### src/rtl/alu_sequencer.sv
// Command sequencer for the 8-bit ALU datapath: queues requests, walks each one through LOAD/EXEC,
// captures the ALU result into a valid/ready response and keeps a running accumulator for chaining.
module alu_sequencer #(
    parameter int WIDTH     = 8,
    parameter int CMD_DEPTH = 4
) (
    input  logic             clk,
    input  logic             rst,
    input  logic             cmd_valid,
    output logic             cmd_ready,
    input  logic [2:0]       cmd_op,
    input  logic             cmd_acc,
    input  logic [WIDTH-1:0] cmd_a,
    input  logic [WIDTH-1:0] cmd_b,
    output logic [2:0]       alu_in_sel,
    output logic [WIDTH-1:0] alu_num1,
    output logic [WIDTH-1:0] alu_num2,
    output logic [6:0]       alu_out_sel,
    input  logic [WIDTH-1:0] alu_result,
    input  logic             alu_overflow,
    output logic             rsp_valid,
    input  logic             rsp_ready,
    output logic [WIDTH-1:0] rsp_data,
    output logic             rsp_err,
    output logic             busy,
    output logic [2:0]       state,
    output logic [7:0]       err_count
);

    localparam int PW = $clog2(CMD_DEPTH);
    localparam int EW = 3 + 1 + 2 * WIDTH;
    localparam logic [PW:0] PTR_ONE  = 1;
    localparam logic [2:0]  OP_MULT  = 3'd6;
    localparam logic [2:0]  OP_CLEAR = 3'd7;

    typedef enum logic [2:0] {
        IDLE  = 3'd0,
        LOAD  = 3'd1,
        EXEC  = 3'd2,
        RESP  = 3'd3,
        ERROR = 3'd4
    } state_t;

    state_t            state_q, state_d;
    logic [EW-1:0]     fifo_mem [CMD_DEPTH];
    logic [PW:0]       wr_ptr_q, rd_ptr_q;
    logic              full, empty, push, pop;
    logic [EW-1:0]     head;
    logic [2:0]        head_op;
    logic              head_acc;
    logic [WIDTH-1:0]  head_a, head_b;

    logic [2:0]        cur_op_q, cur_op_d;
    logic [WIDTH-1:0]  acc_q, acc_d;
    logic [2:0]        in_sel_q, in_sel_d;
    logic [WIDTH-1:0]  num1_q, num1_d, num2_q, num2_d;
    logic [6:0]        out_sel_q, out_sel_d;
    logic              rsp_valid_q, rsp_valid_d;
    logic [WIDTH-1:0]  rsp_data_q, rsp_data_d;
    logic              rsp_err_q, rsp_err_d;
    logic [7:0]        err_count_q, err_count_d;
    logic              mult_err;

    // Output-mux select bit6 is AND (op 0) down to bit0 MULT (op 6); CLEAR selects nothing.
    function automatic logic [6:0] op_onehot(input logic [2:0] op);
        op_onehot = (op == OP_CLEAR) ? 7'b0000000 : (7'b1000000 >> op);
    endfunction

    // Full is judged on the registered pointers only, so a same-cycle pop never opens the gate.
    assign full  = (wr_ptr_q[PW] != rd_ptr_q[PW]) && (wr_ptr_q[PW-1:0] == rd_ptr_q[PW-1:0]);
    assign empty = (wr_ptr_q == rd_ptr_q);
    assign push  = cmd_valid && !full;
    assign pop   = (state_q == IDLE) && !empty;

    assign head     = fifo_mem[rd_ptr_q[PW-1:0]];
    assign head_op  = head[EW-1 -: 3];
    assign head_acc = head[2*WIDTH];
    assign head_a   = head[2*WIDTH-1 -: WIDTH];
    assign head_b   = head[WIDTH-1:0];

    always_ff @(posedge clk) begin
        if (push) begin
            fifo_mem[wr_ptr_q[PW-1:0]] <= {cmd_op, cmd_acc, cmd_a, cmd_b};
        end
    end

    always_comb begin
        state_d     = state_q;
        cur_op_d    = cur_op_q;
        acc_d       = acc_q;
        in_sel_d    = in_sel_q;
        num1_d      = num1_q;
        num2_d      = num2_q;
        out_sel_d   = out_sel_q;
        rsp_valid_d = rsp_valid_q;
        rsp_data_d  = rsp_data_q;
        rsp_err_d   = rsp_err_q;
        err_count_d = err_count_q;
        mult_err    = alu_overflow && (cur_op_q == OP_MULT);

        case (state_q)
            IDLE: begin
                in_sel_d  = 3'b001;
                num1_d    = '0;
                num2_d    = '0;
                out_sel_d = 7'b0000000;
                if (pop) begin
                    cur_op_d = head_op;
                    in_sel_d = (head_op == OP_CLEAR) ? 3'b001 : 3'b010;
                    num1_d   = head_acc ? acc_q : head_a;
                    num2_d   = head_b;
                    state_d  = LOAD;
                end
            end
            LOAD: begin
                out_sel_d = op_onehot(cur_op_q);
                state_d   = EXEC;
            end
            EXEC: begin
                rsp_data_d  = (cur_op_q == OP_CLEAR) ? '0 : alu_result;
                rsp_err_d   = mult_err;
                acc_d       = ((cur_op_q == OP_CLEAR) || mult_err) ? '0 : alu_result;
                rsp_valid_d = 1'b1;
                state_d     = RESP;
            end
            RESP: begin
                if (rsp_ready) begin
                    rsp_valid_d = 1'b0;
                    in_sel_d    = 3'b001;
                    num1_d      = '0;
                    num2_d      = '0;
                    out_sel_d   = 7'b0000000;
                    state_d     = rsp_err_q ? ERROR : IDLE;
                end
            end
            ERROR: begin
                in_sel_d    = 3'b001;
                err_count_d = (err_count_q == 8'hFF) ? 8'hFF : err_count_q + 8'd1;
                state_d     = IDLE;
            end
            default: state_d = IDLE;
        endcase
    end

    always_ff @(posedge clk or negedge rst) begin
        if (!rst) begin
            state_q     <= IDLE;
            wr_ptr_q    <= '0;
            rd_ptr_q    <= '0;
            cur_op_q    <= '0;
            acc_q       <= '0;
            in_sel_q    <= 3'b001;
            num1_q      <= '0;
            num2_q      <= '0;
            out_sel_q   <= 7'b0000000;
            rsp_valid_q <= 1'b0;
            rsp_data_q  <= '0;
            rsp_err_q   <= 1'b0;
            err_count_q <= 8'd0;
        end else begin
            state_q     <= state_d;
            if (push) wr_ptr_q <= wr_ptr_q + PTR_ONE;
            if (pop)  rd_ptr_q <= rd_ptr_q + PTR_ONE;
            cur_op_q    <= cur_op_d;
            acc_q       <= acc_d;
            in_sel_q    <= in_sel_d;
            num1_q      <= num1_d;
            num2_q      <= num2_d;
            out_sel_q   <= out_sel_d;
            rsp_valid_q <= rsp_valid_d;
            rsp_data_q  <= rsp_data_d;
            rsp_err_q   <= rsp_err_d;
            err_count_q <= err_count_d;
        end
    end

    assign cmd_ready   = !full;
    assign busy        = (state_q != IDLE) || !empty;
    assign state       = state_q;
    assign alu_in_sel  = in_sel_q;
    assign alu_num1    = num1_q;
    assign alu_num2    = num2_q;
    assign alu_out_sel = out_sel_q;
    assign rsp_valid   = rsp_valid_q;
    assign rsp_data    = rsp_data_q;
    assign rsp_err     = rsp_err_q;
    assign err_count   = err_count_q;

endmodule

### config.mk
export PLATFORM = asap7
export DESIGN_NAME = alu_sequencer
export DESIGN_NICKNAME = d
export VERILOG_FILES = /design/src/rtl/alu_sequencer.sv
export SDC_FILE = /design/constraint.sdc
export NUM_CORES = 1
export LEC_CHECK = 0
export BUFFER_PORTS_ARGS = -buffer_cell BUFx2_ASAP7_75t_R
export CAP_MARGIN = 0
export CORE_UTILIZATION = 23
export CORNER = BC
export CTS_BUF_LIST = BUFx4_ASAP7_75t_R BUFx8_ASAP7_75t_R
export DETAILED_ROUTE_END_ITERATION = 10
export GPL_ROUTABILITY_DRIVEN = 0
export GPL_TIMING_DRIVEN = 0
export HOLD_SLACK_MARGIN = 3.0
export MAX_ROUTING_LAYER = M5
export SYNTH_ARGS = -nofsm -noshare
export SYNTH_HDL_FRONTEND = slang
export SYNTH_SLANG_ARGS = --single-unit
### constraint.sdc
# times in ps, capacitances in fF
create_clock -name clk -period 350 [get_ports clk]
set_input_delay 35 -clock clk [delete_from_list [all_inputs] [get_ports clk]]
set_output_delay 35 -clock clk [all_outputs]
set_load 1 [all_outputs]
==> metrics.md, run 1 <==
| Metric | Value |
|---|---|
| Max cap viols | 0 |
| Post_cts resized | 0 |
| Top-area cell type share of the netlist area | 0.243 |
| Final #Nets | 944 |
| PortBufs | 80 |
| Cts hold-fix bufs | 42 |
| Die area | 515 um2 |
| RSZ-0062 raised after global routing | no |
| Initial DRC Count | 116 |
| Final period utilization | 0.705 |
| Clock sink total | 143 |
| Ys Warns | 1 |
| Drt pass-1 iters | 4 |
| Final hold vios | 0 |
| # IOs | 82 |
| Syn Area/Cell | 0.140 um2 |
| Die height | 22.7 um |
| Peak supply drop | 6.92 mV |
| Final min period | 247 ps |
| Gate Count Post-Synth | 705 |
| Power Dens Cells | 28,500 nW/um2 |
| Share of layout cells above drive strength 1 | 0.299 |
| Worst slew margin relative to its limit | 0.264 |
| Worst-margin pin slew | 236 ps |
| CTS root buf | BUFx4 |
| List of most frequent post-synthesis cells | INVx1, NAND2x1, DFFHQNx1 |
| Crit-path max FO | 10 |
| Total GRT Usage | 0.0712 |
| DR WL M3 | 1090 um |
| Register bit total from synthesis | 143 |
| M4 Wirelength | 173 um |
| Slowest Stage Delay on Critical Path | 55 ps |
| Worst-case hold slack | 5.97 ps |
| Routed Antenna Nets | 0 |
| Setup WS post-layout | 103 ps |
| Leakage | 61.4 nW |
| DIE WIDTH | 22.7 um |
| Clock slew at reported path FFs | 13 ps |
| Critical path type | flop to primary output |
| Count leader, synth | INVx1 |
| Max Freq | 4.05 GHz |
| Yosys cell types | 40 |
| Worst min path class | input pin to flop |
| Initial Util | 0.233 |
| Pre-CTS setup slack | 130 ps |
| Kind of start point of the critical path | flop |
| Final setup fails | 0 |
| Status | completed |
| First-pass GRT wire length | 3480 um |
| Post-synth ARST share | 0.441 |
| Total Routed Length | 2270 um |
| Ant diodes | 0 |
| Via count | 6,950 |
| Worst path arrival time | 212 ps |
| Routed WL per cell | 2.11 um |
| Vias in the first global route | 6,377 |
| TritonCTS clock tree | done |
| Bufs on Longest Clock Path | 2 |
| Area growth syn-to-layout | 20.7% |
| Setup Buffers After CTS | 0 |
| # DRC | 0 |
| Clock latency on the worst-skew pair | 61 ps |
| Slowest CP cell | DFFASRHQNx1 |
| M2 Routed Length | 951 um |
| CP Cell Sequence | BUFx6f, XNOR2x1, NAND3x1, OR2x2, BUFx2 |
| Largest net degree at the start of global routing | 64 |
| Area contributors post-synth | DFFASRHQNx1, DFFHQNx1, NAND2x1, OAI22x1, AO21x1 |
| Sequential fraction of the synthesis area | 0.479 |
| H-tree Lvls | 4 |
| DP Wirelength | 1700 um |
| Setup Skew | 4.99 ps |
| Final setup TNS | 0 ps |
| Overall power | 3.39 mW |
| Core Area | 423 um2 |
| Rows | 76 |
| Mapped Area | 98.5 um2 |
| Vias per inst | 6.46 |
| Grt total ovfl | 0 |
| Crit path capture type | primary output |
| Main synth FF type | DFFHQNx1 |
| Layout fillers | 1,946 |
| Total CTS buffers | 17 |
| Final Max Tran Viols | 0 |
| Worst endpoint required time | 315 ps |
| Cell taking the most area after synthesis | DFFASRHQNx1 |
[placed cells by master, fill, tap and decap left out, drive strengths merged, types with 5 or more instances in the layout]
master / Yosys / final
AND3: 44 / 44
AO21: 63 / 63
AO22: 16 / 16
AO32: 23 / 23
BUF: 52 / 195
DFFASRHQN: 63 / 63
DFFHQN: 80 / 80
INV: 123 / 137
NAND2: 83 / 83
NOR2: 9 / 9
OA21: 5 / 5
OA211: 32 / 32
OAI21: 12 / 12
OAI22: 41 / 41
OR3: 11 / 11
OR4: 12 / 12
TIEHI: 1 / 63
XNOR2: 9 / 9
[final cells by class]
cell class,instances,area [um2],share of cell area
tie,64,2.80,0.0235
clock inverter,14,1.08,0.00908
tap,152,4.43,0.0373
sequential,143,47.2,0.397
timing repair buffer,125,9.11,0.0766
inverter,123,5.38,0.0453
clock buffer,18,3.08,0.0259
buffer,52,4.94,0.0416
multi-input combinational,385,40.9,0.344
[critical path, delay by kind of cell, from the launching register on]
family                    cells  cell delay (ps)
DFF                           1               55
and+or+nand+nor               2               39
buffers and inverters         2               37
xor gates and xnor gates      1               19
[stage by stage]
stage / utilization / cell area (um2) / std cells
4_1_cts: 0.280 / 119 / 1073
2_1_floorplan: - / 101 / 767
6_report: 0.281 / 119 / 1076
3_3_place_gp: 0.263 / 111 / 999
3_5_place_dp: 0.263 / 111 / 999
5_1_grt: 0.281 / 119 / 1076
[path summary, 6_finish.rpt]
| path | slack [ps] | depth (start not counted) | start | endpoint |
|---|---|---|---|---|
| setup reg to reg | 129 | 6 | rd_ptr_q[1] | alu_num2[5] |
| hold / removal | 6 | 4 | cmd_a[2] | fifo_mem[3][10] |
| max in group asynchronous | 271 | 1 | rst | alu_in_sel[0] |
| setup / recovery | 103 | 5 | rd_ptr_q[1] | busy |
| hold reg to reg | 36 | 1 | fifo_mem[3][0] | fifo_mem[3][0] |
| min in group asynchronous | 10 | 1 | rst | err_count[6] |
[sequential cells by signal, summed over array words and instances (netlist names)]
name,cells
fifo_mem,80
acc_q,8
alu_num1,8
alu_num2,8
err_count,8
rsp_data,8
alu_out_sel,7
cur_op_q,3
rd_ptr_q,3
state,3
wr_ptr_q,3
alu_in_sel,2
rsp_err,1
rsp_valid,1
[layer usage]
metal / share of wire / up-vias / track usage
M3: 0.48 / 304 / 0.104
M6: 0 / 0 / -
M4: 0.076 / 58 / 0.0207
M7: 0 / - / -
M5: 0.026 / 0 / 0.0157
M2: 0.42 / 3859 / 0.127
M1: - / 2729 / -
[where the power goes]
| group | switching, mW | internal [mW] |
|---|---|---|
| clock network | 0.252 | 0.247 |
| logic | 0.870 | 0.787 |
| registers | 0.184 | 1.05 |
| total | 1.31 | 2.09 |
[cell families (layout without fill, tap and decap cells)]
group,count (synthesis),in the layout,synth area share
simple gates,176,176,0.162
xor+xnor,12,12,0.0198
other cells,2,64,0.000888
flops,143,143,0.479
compound gates,197,197,0.233
buf+inv,175,332,0.105
Note: power is estimated with default switching activity, not from simulation.
==> inputs of run 2 (changes only) <==
clock period = 235 ps   (was 350 ps; I/O delays follow)
==> run 2 against run 1 <==
The run now ends with hold timing unresolved. Hold slack lost 7.4 ps. Worst setup slack lost 93 ps. Clock power grew 49%. Register-to-register slack lost 120 ps. Non-clock buffer count grew 42. Utilization grew 0.74 points. First-iteration DRC count grew 24%. Clock skew shrank 0.30 ps. Die area is the same. Sequential power grew 48%. Final cell count grew 3.9%. Cell area grew 2.6%. Critical path type is now flop to flop. Critical endpoint is now alu_num2[5].
==> metrics.md, run 2 (synthesis results as in run 1) <==
| Metric | Value |
|---|---|
| CTS root buf | BUFx4 |
| First-pass GRT wire length | 3530 um |
| Routed Antenna Nets | 0 |
| M3 Track Usage GR | 0.107 |
| Max cap viols | 0 |
| Share of layout cells above drive strength 1 | 0.329 |
| Failing checks | hold timing |
| Die height | 22.7 um |
| M2 Routed Length | 946 um |
| Clock slew at reported path FFs | 14 ps |
| Final Max Tran Viols | 0 |
| Layout fillers | 1,951 |
| Largest net degree at the start of global routing | 64 |
| Bufs on Longest Clock Path | 2 |
| Reg2reg path depth | 7 |
| Die area | 515 um2 |
| Worst slew margin relative to its limit | 0.259 |
| TritonCTS clock tree | done |
| Final setup fails | 0 |
| Via count | 7,079 |
| Final #Nets | 986 |
| Total CTS buffers | 17 |
| Final period utilization | 0.956 |
| Most frequent cells in the layout | BUFx2, INVx1, NAND2x1, DFFHQNx1 |
| Crit path capture type | flop |
| Total GRT Usage | 0.0719 |
| Final setup TNS | 0 ps |
| PortBufs | 80 |
| Drt pass-1 iters | 4 |
| Status | finished with violations |
| Busiest layer in global routing | M2 |
| RSZ-0062 raised after global routing | no |
| Clock latency on the worst-skew pair | 61 ps |
| Worst min path class | input pin to asynchronous set/reset pin |
| Ant diodes | 0 |
| Setup WS post-layout | 10.3 ps |
| Slowest CP cell | DFFASRHQNx1 |
| Routed WL per cell | 2.05 um |
| Worst-margin pin slew | 237 ps |
| Slowest Stage Delay on Critical Path | 49 ps |
| Total Routed Length | 2300 um |
| CP Cell Sequence | BUFx6f, XNOR2x1, NAND3x1, BUFx3, AND4x2, BUFx4f, AO22x2 |
| Setup Skew | 4.69 ps |
| Clock sink total | 143 |
| Area growth syn-to-layout | 23.9% |
| Largest delay share family, worst path | buffers and inverters |
| Initial DRC Count | 144 |
| Final hold vios | 5 |
| GR Layer Usage M2 | 0.128 |
| Initial Util | 0.233 |
| Peak supply drop | 10.5 mV |
| Commonest non-fill, non-tap cell in the layout | BUFx2 |
| Vias in the first global route | 6,573 |
| Pre-CTS setup slack | 15.0 ps |
| # IOs | 82 |
| Vias per inst | 6.33 |
| Post_cts resized | 0 |
| Final min period | 225 ps |
| Crit path depth | 7 |
| Worst path arrival time | 269 ps |
| Rows | 76 |
| CP Buf/Inv Count | 3 |
| Max Freq | 4.45 GHz |
| M4 Wirelength | 180 um |
| Core Area | 423 um2 |
| Leakage | 63.4 nW |
| DIE WIDTH | 22.7 um |
| DP Wirelength | 1700 um |
| Kind of start point of the critical path | flop |
| Critical path type | flop to flop |
| Grt total ovfl | 0 |
| Worst endpoint required time | 280 ps |
| Routing usage on M4 | 0.0207 |
| Worst-case hold slack | -1.42 ps |
| # DRC | 0 |
| Crit-path max FO | 10 |
| Power Dens Cells | 42,100 nW/um2 |
| H-tree Lvls | 4 |
| Largest register FFs | 80 |
| DR WL M3 | 1110 um |
## run 2: cell count changes in the layout (fill, tap and decap cells not counted), sizes merged
cell | before | now
BUF | 195 | 237
## run 2: what timing repair did
| action | in CTS | in global routing |
|---|---|---|
| setup endpoints to repair | 1 | 1 |
| setup buffers | 1 | 4 |
| hold buffers | 81 | 1 |
| hold endpoints to repair | 100 | 1 |
| pin swaps | 0 | 1 |
## run 2: worst paths after layout
check	from	to	slack, ps
max in group asynchronous	rst	alu_in_sel[0]	167
min in group clk	cmd_op[2]	fifo_mem[1][19]	6
hold reg to reg	fifo_mem[3][0]	fifo_mem[3][0]	36
hold / removal	rst	err_count[6]	-1
setup reg to reg	rd_ptr_q[1]	alu_num2[5]	10
setup / recovery	rd_ptr_q[1]	alu_num2[5]	10
## run 2: metal layers
metal,vias up,part of all wire
M1,2814,-
M2,3903,0.41
M3,308,0.48
M4,54,0.078
M5,0,0.026
M6,0,0
M7,-,0
## run 2: per-stage QoR
step | instances | power (mW) | util | cell area, um2
final | 1118 | 5.14 | 0.288 | 122
after global routing | 1118 | 5.33 | 0.288 | 122
after global placement | 999 | 4.31 | 0.263 | 111
after floorplan | 767 | 3.90 | - | 101
after detailed placement | 999 | 4.33 | 0.263 | 111
after CTS | 1113 | 5.14 | 0.287 | 122
## run 2: final cells by class
type	count	area (um2)	area share
timing repair buffer	167	12.2	0.100
inverter	123	5.38	0.0441
buffer	52	4.94	0.0405
multi-input combinational	385	40.9	0.335
sequential	143	47.2	0.387
clock buffer	18	3.08	0.0252
tie	64	2.80	0.0229
tap	152	4.43	0.0363
clock inverter	14	1.08	0.00884
## run 2: worst register-to-register path, stage delays in order (launching register included)
cell and delay [ps]:
DFFASRHQNx1 49, BUFx6f 21, XNOR2x1 20, NAND3x1 19, BUFx3 17, AND4x2 38, BUFx4f 27, AO22x2 21
## run 2: where the power goes
| group | internal (mW) | switching (mW) |
|---|---|---|
| clock network | 0.368 | 0.375 |
| logic | 1.24 | 1.33 |
| registers | 1.57 | 0.263 |
==> inputs of run 3 (changes only) <==
ABC_AREA = 1   (was default)
CTS_BUF_LIST = BUFx2_ASAP7_75t_R BUFx4_ASAP7_75t_R BUFx8_ASAP7_75t_R   (was BUFx4_ASAP7_75t_R BUFx8_ASAP7_75t_R)
==> run 3 against run 2 <==
The flow now finishes without violations. Sequential cell count stayed put. First-iteration DRC count rose by 19%. Sequential share of layout area is 2.6 points lower. Fmax rose by 0.39%. Synthesized cell count increased by 18%. Clock skew is 0.78 ps lower. Worst setup slack better by 0.88 ps. Via count is 3.0% higher. Clock power increased by 8.7%. Area after synthesis up 11%.
==> metrics.md, run 3 <==
| Metric | Value |
|---|---|
| Status | completed |
| TritonCTS clock tree | done |
| Logic pwr share | 0.535 |
| # IOs | 82 |
| Mapped Area | 110 um2 |
| Area contributors post-synth | OAI21x1, DFFASRHQNx1, DFFHQNx1, INVx1, NAND2x1 |
| Core Area | 470 um2 |
| Leakage | 65.7 nW |
| Syn Area/Cell | 0.132 um2 |
| Final setup fails | 0 |
| Total GRT Usage | 0.0672 |
| Drt pass-1 iters | 4 |
| Routed Antenna Nets | 0 |
| XOR/XNOR Fraction of Synth Area | 0.0164 |
| Rows | 80 |
| Final period utilization | 0.952 |
| Cell taking the most area after synthesis | OAI21x1 |
| Final core utilization | 0.278 |
| Clock slew at reported path FFs | 15 ps |
| Vias per inst | 6.11 |
| Worst slew margin relative to its limit | 0.229 |
| Inst Count DP | 1,131 |
| Final #Nets | 1,054 |
| PortBufs | 80 |
| Worst min path class | input pin to flop |
| Final Max Tran Viols | 0 |
| Worst-margin pin slew | 247 ps |
| Total Routed Length | 2340 um |
| Post_cts resized | 0 |
| Ys Warns | 1 |
| Final Cell Area | 131 um2 |
| H-tree Lvls | 4 |
| Gate Count Post-Synth | 829 |
| M3 Track Usage GR | 0.0982 |
| Final hold vios | 0 |
| Clock share of power | 0.149 |
| Main combinational cell family by area after synthesis | compound AO/OA/AOI/OAI gates |
| Hold Path Origin | cmd_acc |
| # DRC | 0 |
| Overall power | 5.43 mW |
| First-pass GRT wire length | 3640 um |
| Sw Ratio | 0.454 |
| List of most frequent post-synthesis cells | OAI21x1, INVx1, DFFHQNx1 |
| P_sw | 2.47 mW |
| Crit path capture type | primary output |
| Max Freq | 4.47 GHz |
| Largest register FFs | 80 |
| Count leader, synth | OAI21x1 |
| Simple-gate share of the synthesized area | 0.136 |
| Adder-Cell Fraction of Synth Area | 0 |
| Die area | 568 um2 |
| Critical path type | flop to primary output |
| Vias in the first global route | 6,708 |
| Largest net degree at the start of global routing | 64 |
| Placed Area | 123 um2 |
| GR Layer Usage M2 | 0.129 |
| Clock sink total | 143 |
| Initial Util | 0.233 |
| Share of layout cells above drive strength 1 | 0.234 |
| Pre-CTS setup slack | 23.2 ps |
| Non-Filler Instances | 1,193 |
| Flop pwr share | 0.316 |
| R2r startpoint | state[2] |
| Compound-gate portion of the synthesized area | 0.298 |
| CP startpoint | state[2] |
| DIE WIDTH | 23.8 um |
| Commonest non-fill, non-tap cell in the layout | OAI21x1 |
| Kind of start point of the critical path | flop |
| Main synth FF type | DFFHQNx1 |
| Worst path arrival time | 200 ps |
| Setup Skew | 3.91 ps |
| DP Wirelength | 1740 um |
| Final min period | 224 ps |
| Grt total ovfl | 0 |
| Power Dens Cells | 41,500 nW/um2 |
| Die height | 23.8 um |
| Setup WS post-layout | 11.2 ps |
| Initial DRC Count | 172 |
| Most frequent cells in the layout | OAI21x1, INVx1, BUFx2, DFFHQNx1, NAND2x1 |
| Register bit total from synthesis | 143 |
| Peak supply drop | 11.1 mV |
| Top-area cell type share of the netlist area | 0.230 |
| Busiest layer in global routing | M2 |
| Via count | 7,294 |
| Max cap viols | 0 |
| Routed WL per cell | 1.96 um |
| Worst-case hold slack | 7.65 ps |
| Routing usage on M4 | 0.0116 |
| Final setup TNS | 0 ps |
| Worst endpoint required time | 212 ps |
| Total CTS buffers | 17 |
| Yosys cell types | 34 |
| Bufs on Longest Clock Path | 2 |
| CTS root buf | BUFx8 |
| Clock latency on the worst-skew pair | 49 ps |
| Internal | 2.97 mW |
| Area growth syn-to-layout | 19.4% |
| Crit-path max FO | 9 |
| Sequential fraction of the synthesis area | 0.431 |
| Ant diodes | 0 |
| Post-synth ARST share | 0.441 |
==> run 3: what timing repair did <==
action | 4_1_cts | 5_1_grt
hold buffers | 29 | 0
endpoints found under the hold margin | 97 | 0
setup buffers | 1 | 1
cloned | 0 | 0
endpoints found under the setup margin | 1 | 1
==> run 3: worst paths after layout <==
check	end	slack, ps	depth (start not counted)
min reg2reg	alu_out_sel[3]	38	1
max	busy	11	6
max in group asynchronous	alu_in_sel[0]	140	1
min in group asynchronous	alu_out_sel[2]	9	1
max reg2reg	alu_num1[5]	16	9
min	fifo_mem[3][16]	8	4
==> run 3: logic make-up (layout without fill, tap and decap cells) <==
kind of cell | count (synthesis) | in the layout
compound gates | 282 | 282
flops | 143 | 143
xor+xnor | 11 | 11
simple gates | 159 | 159
other cells | 2 | 64
buf+inv | 232 | 374
==> run 3: final cells by class <==
type / instances / area [um2]
Buffer: 48 / 4.68
Clock buffer: 17 / 2.97
Clock inverter: 14 / 2.78
Fill cell: 2125 / 339
Inverter: 184 / 8.19
Multi-Input combinational cell: 452 / 49.4
Sequential cell: 143 / 47.2
Tap cell: 160 / 4.67
Tie cell: 64 / 2.80
Timing Repair Buffer: 111 / 8.12
==> run 3: per-layer routing <==
layer  part of all wire  routed length, um
M7                    0                  0
M6                    0                  0
M5                0.027                 63
M3                 0.47               1100
M2                 0.44               1020
M4                0.065                153
==> run 3: power groups by stage <==
| stage | registers (mW) | clock network (mW) | logic [mW] |
|---|---|---|---|
| after floorplan | 1.73 | 0 | 2.48 |
| after global placement | 1.75 | 0 | 2.89 |
| after detailed placement | 1.75 | 0 | 2.91 |
| after CTS | 1.72 | 0.819 | 2.94 |
| after global routing | 1.74 | 0.849 | 3.07 |
| final | 1.72 | 0.808 | 2.90 |
==> run 3: worst max-delay path: stages (launching register included) <==
cell	delay, ps
DFFASRHQNx1	54
NAND2x2	23
NOR2x1	18
INVx1	15
NOR2x1	14
INVx1	12
BUFx2	16
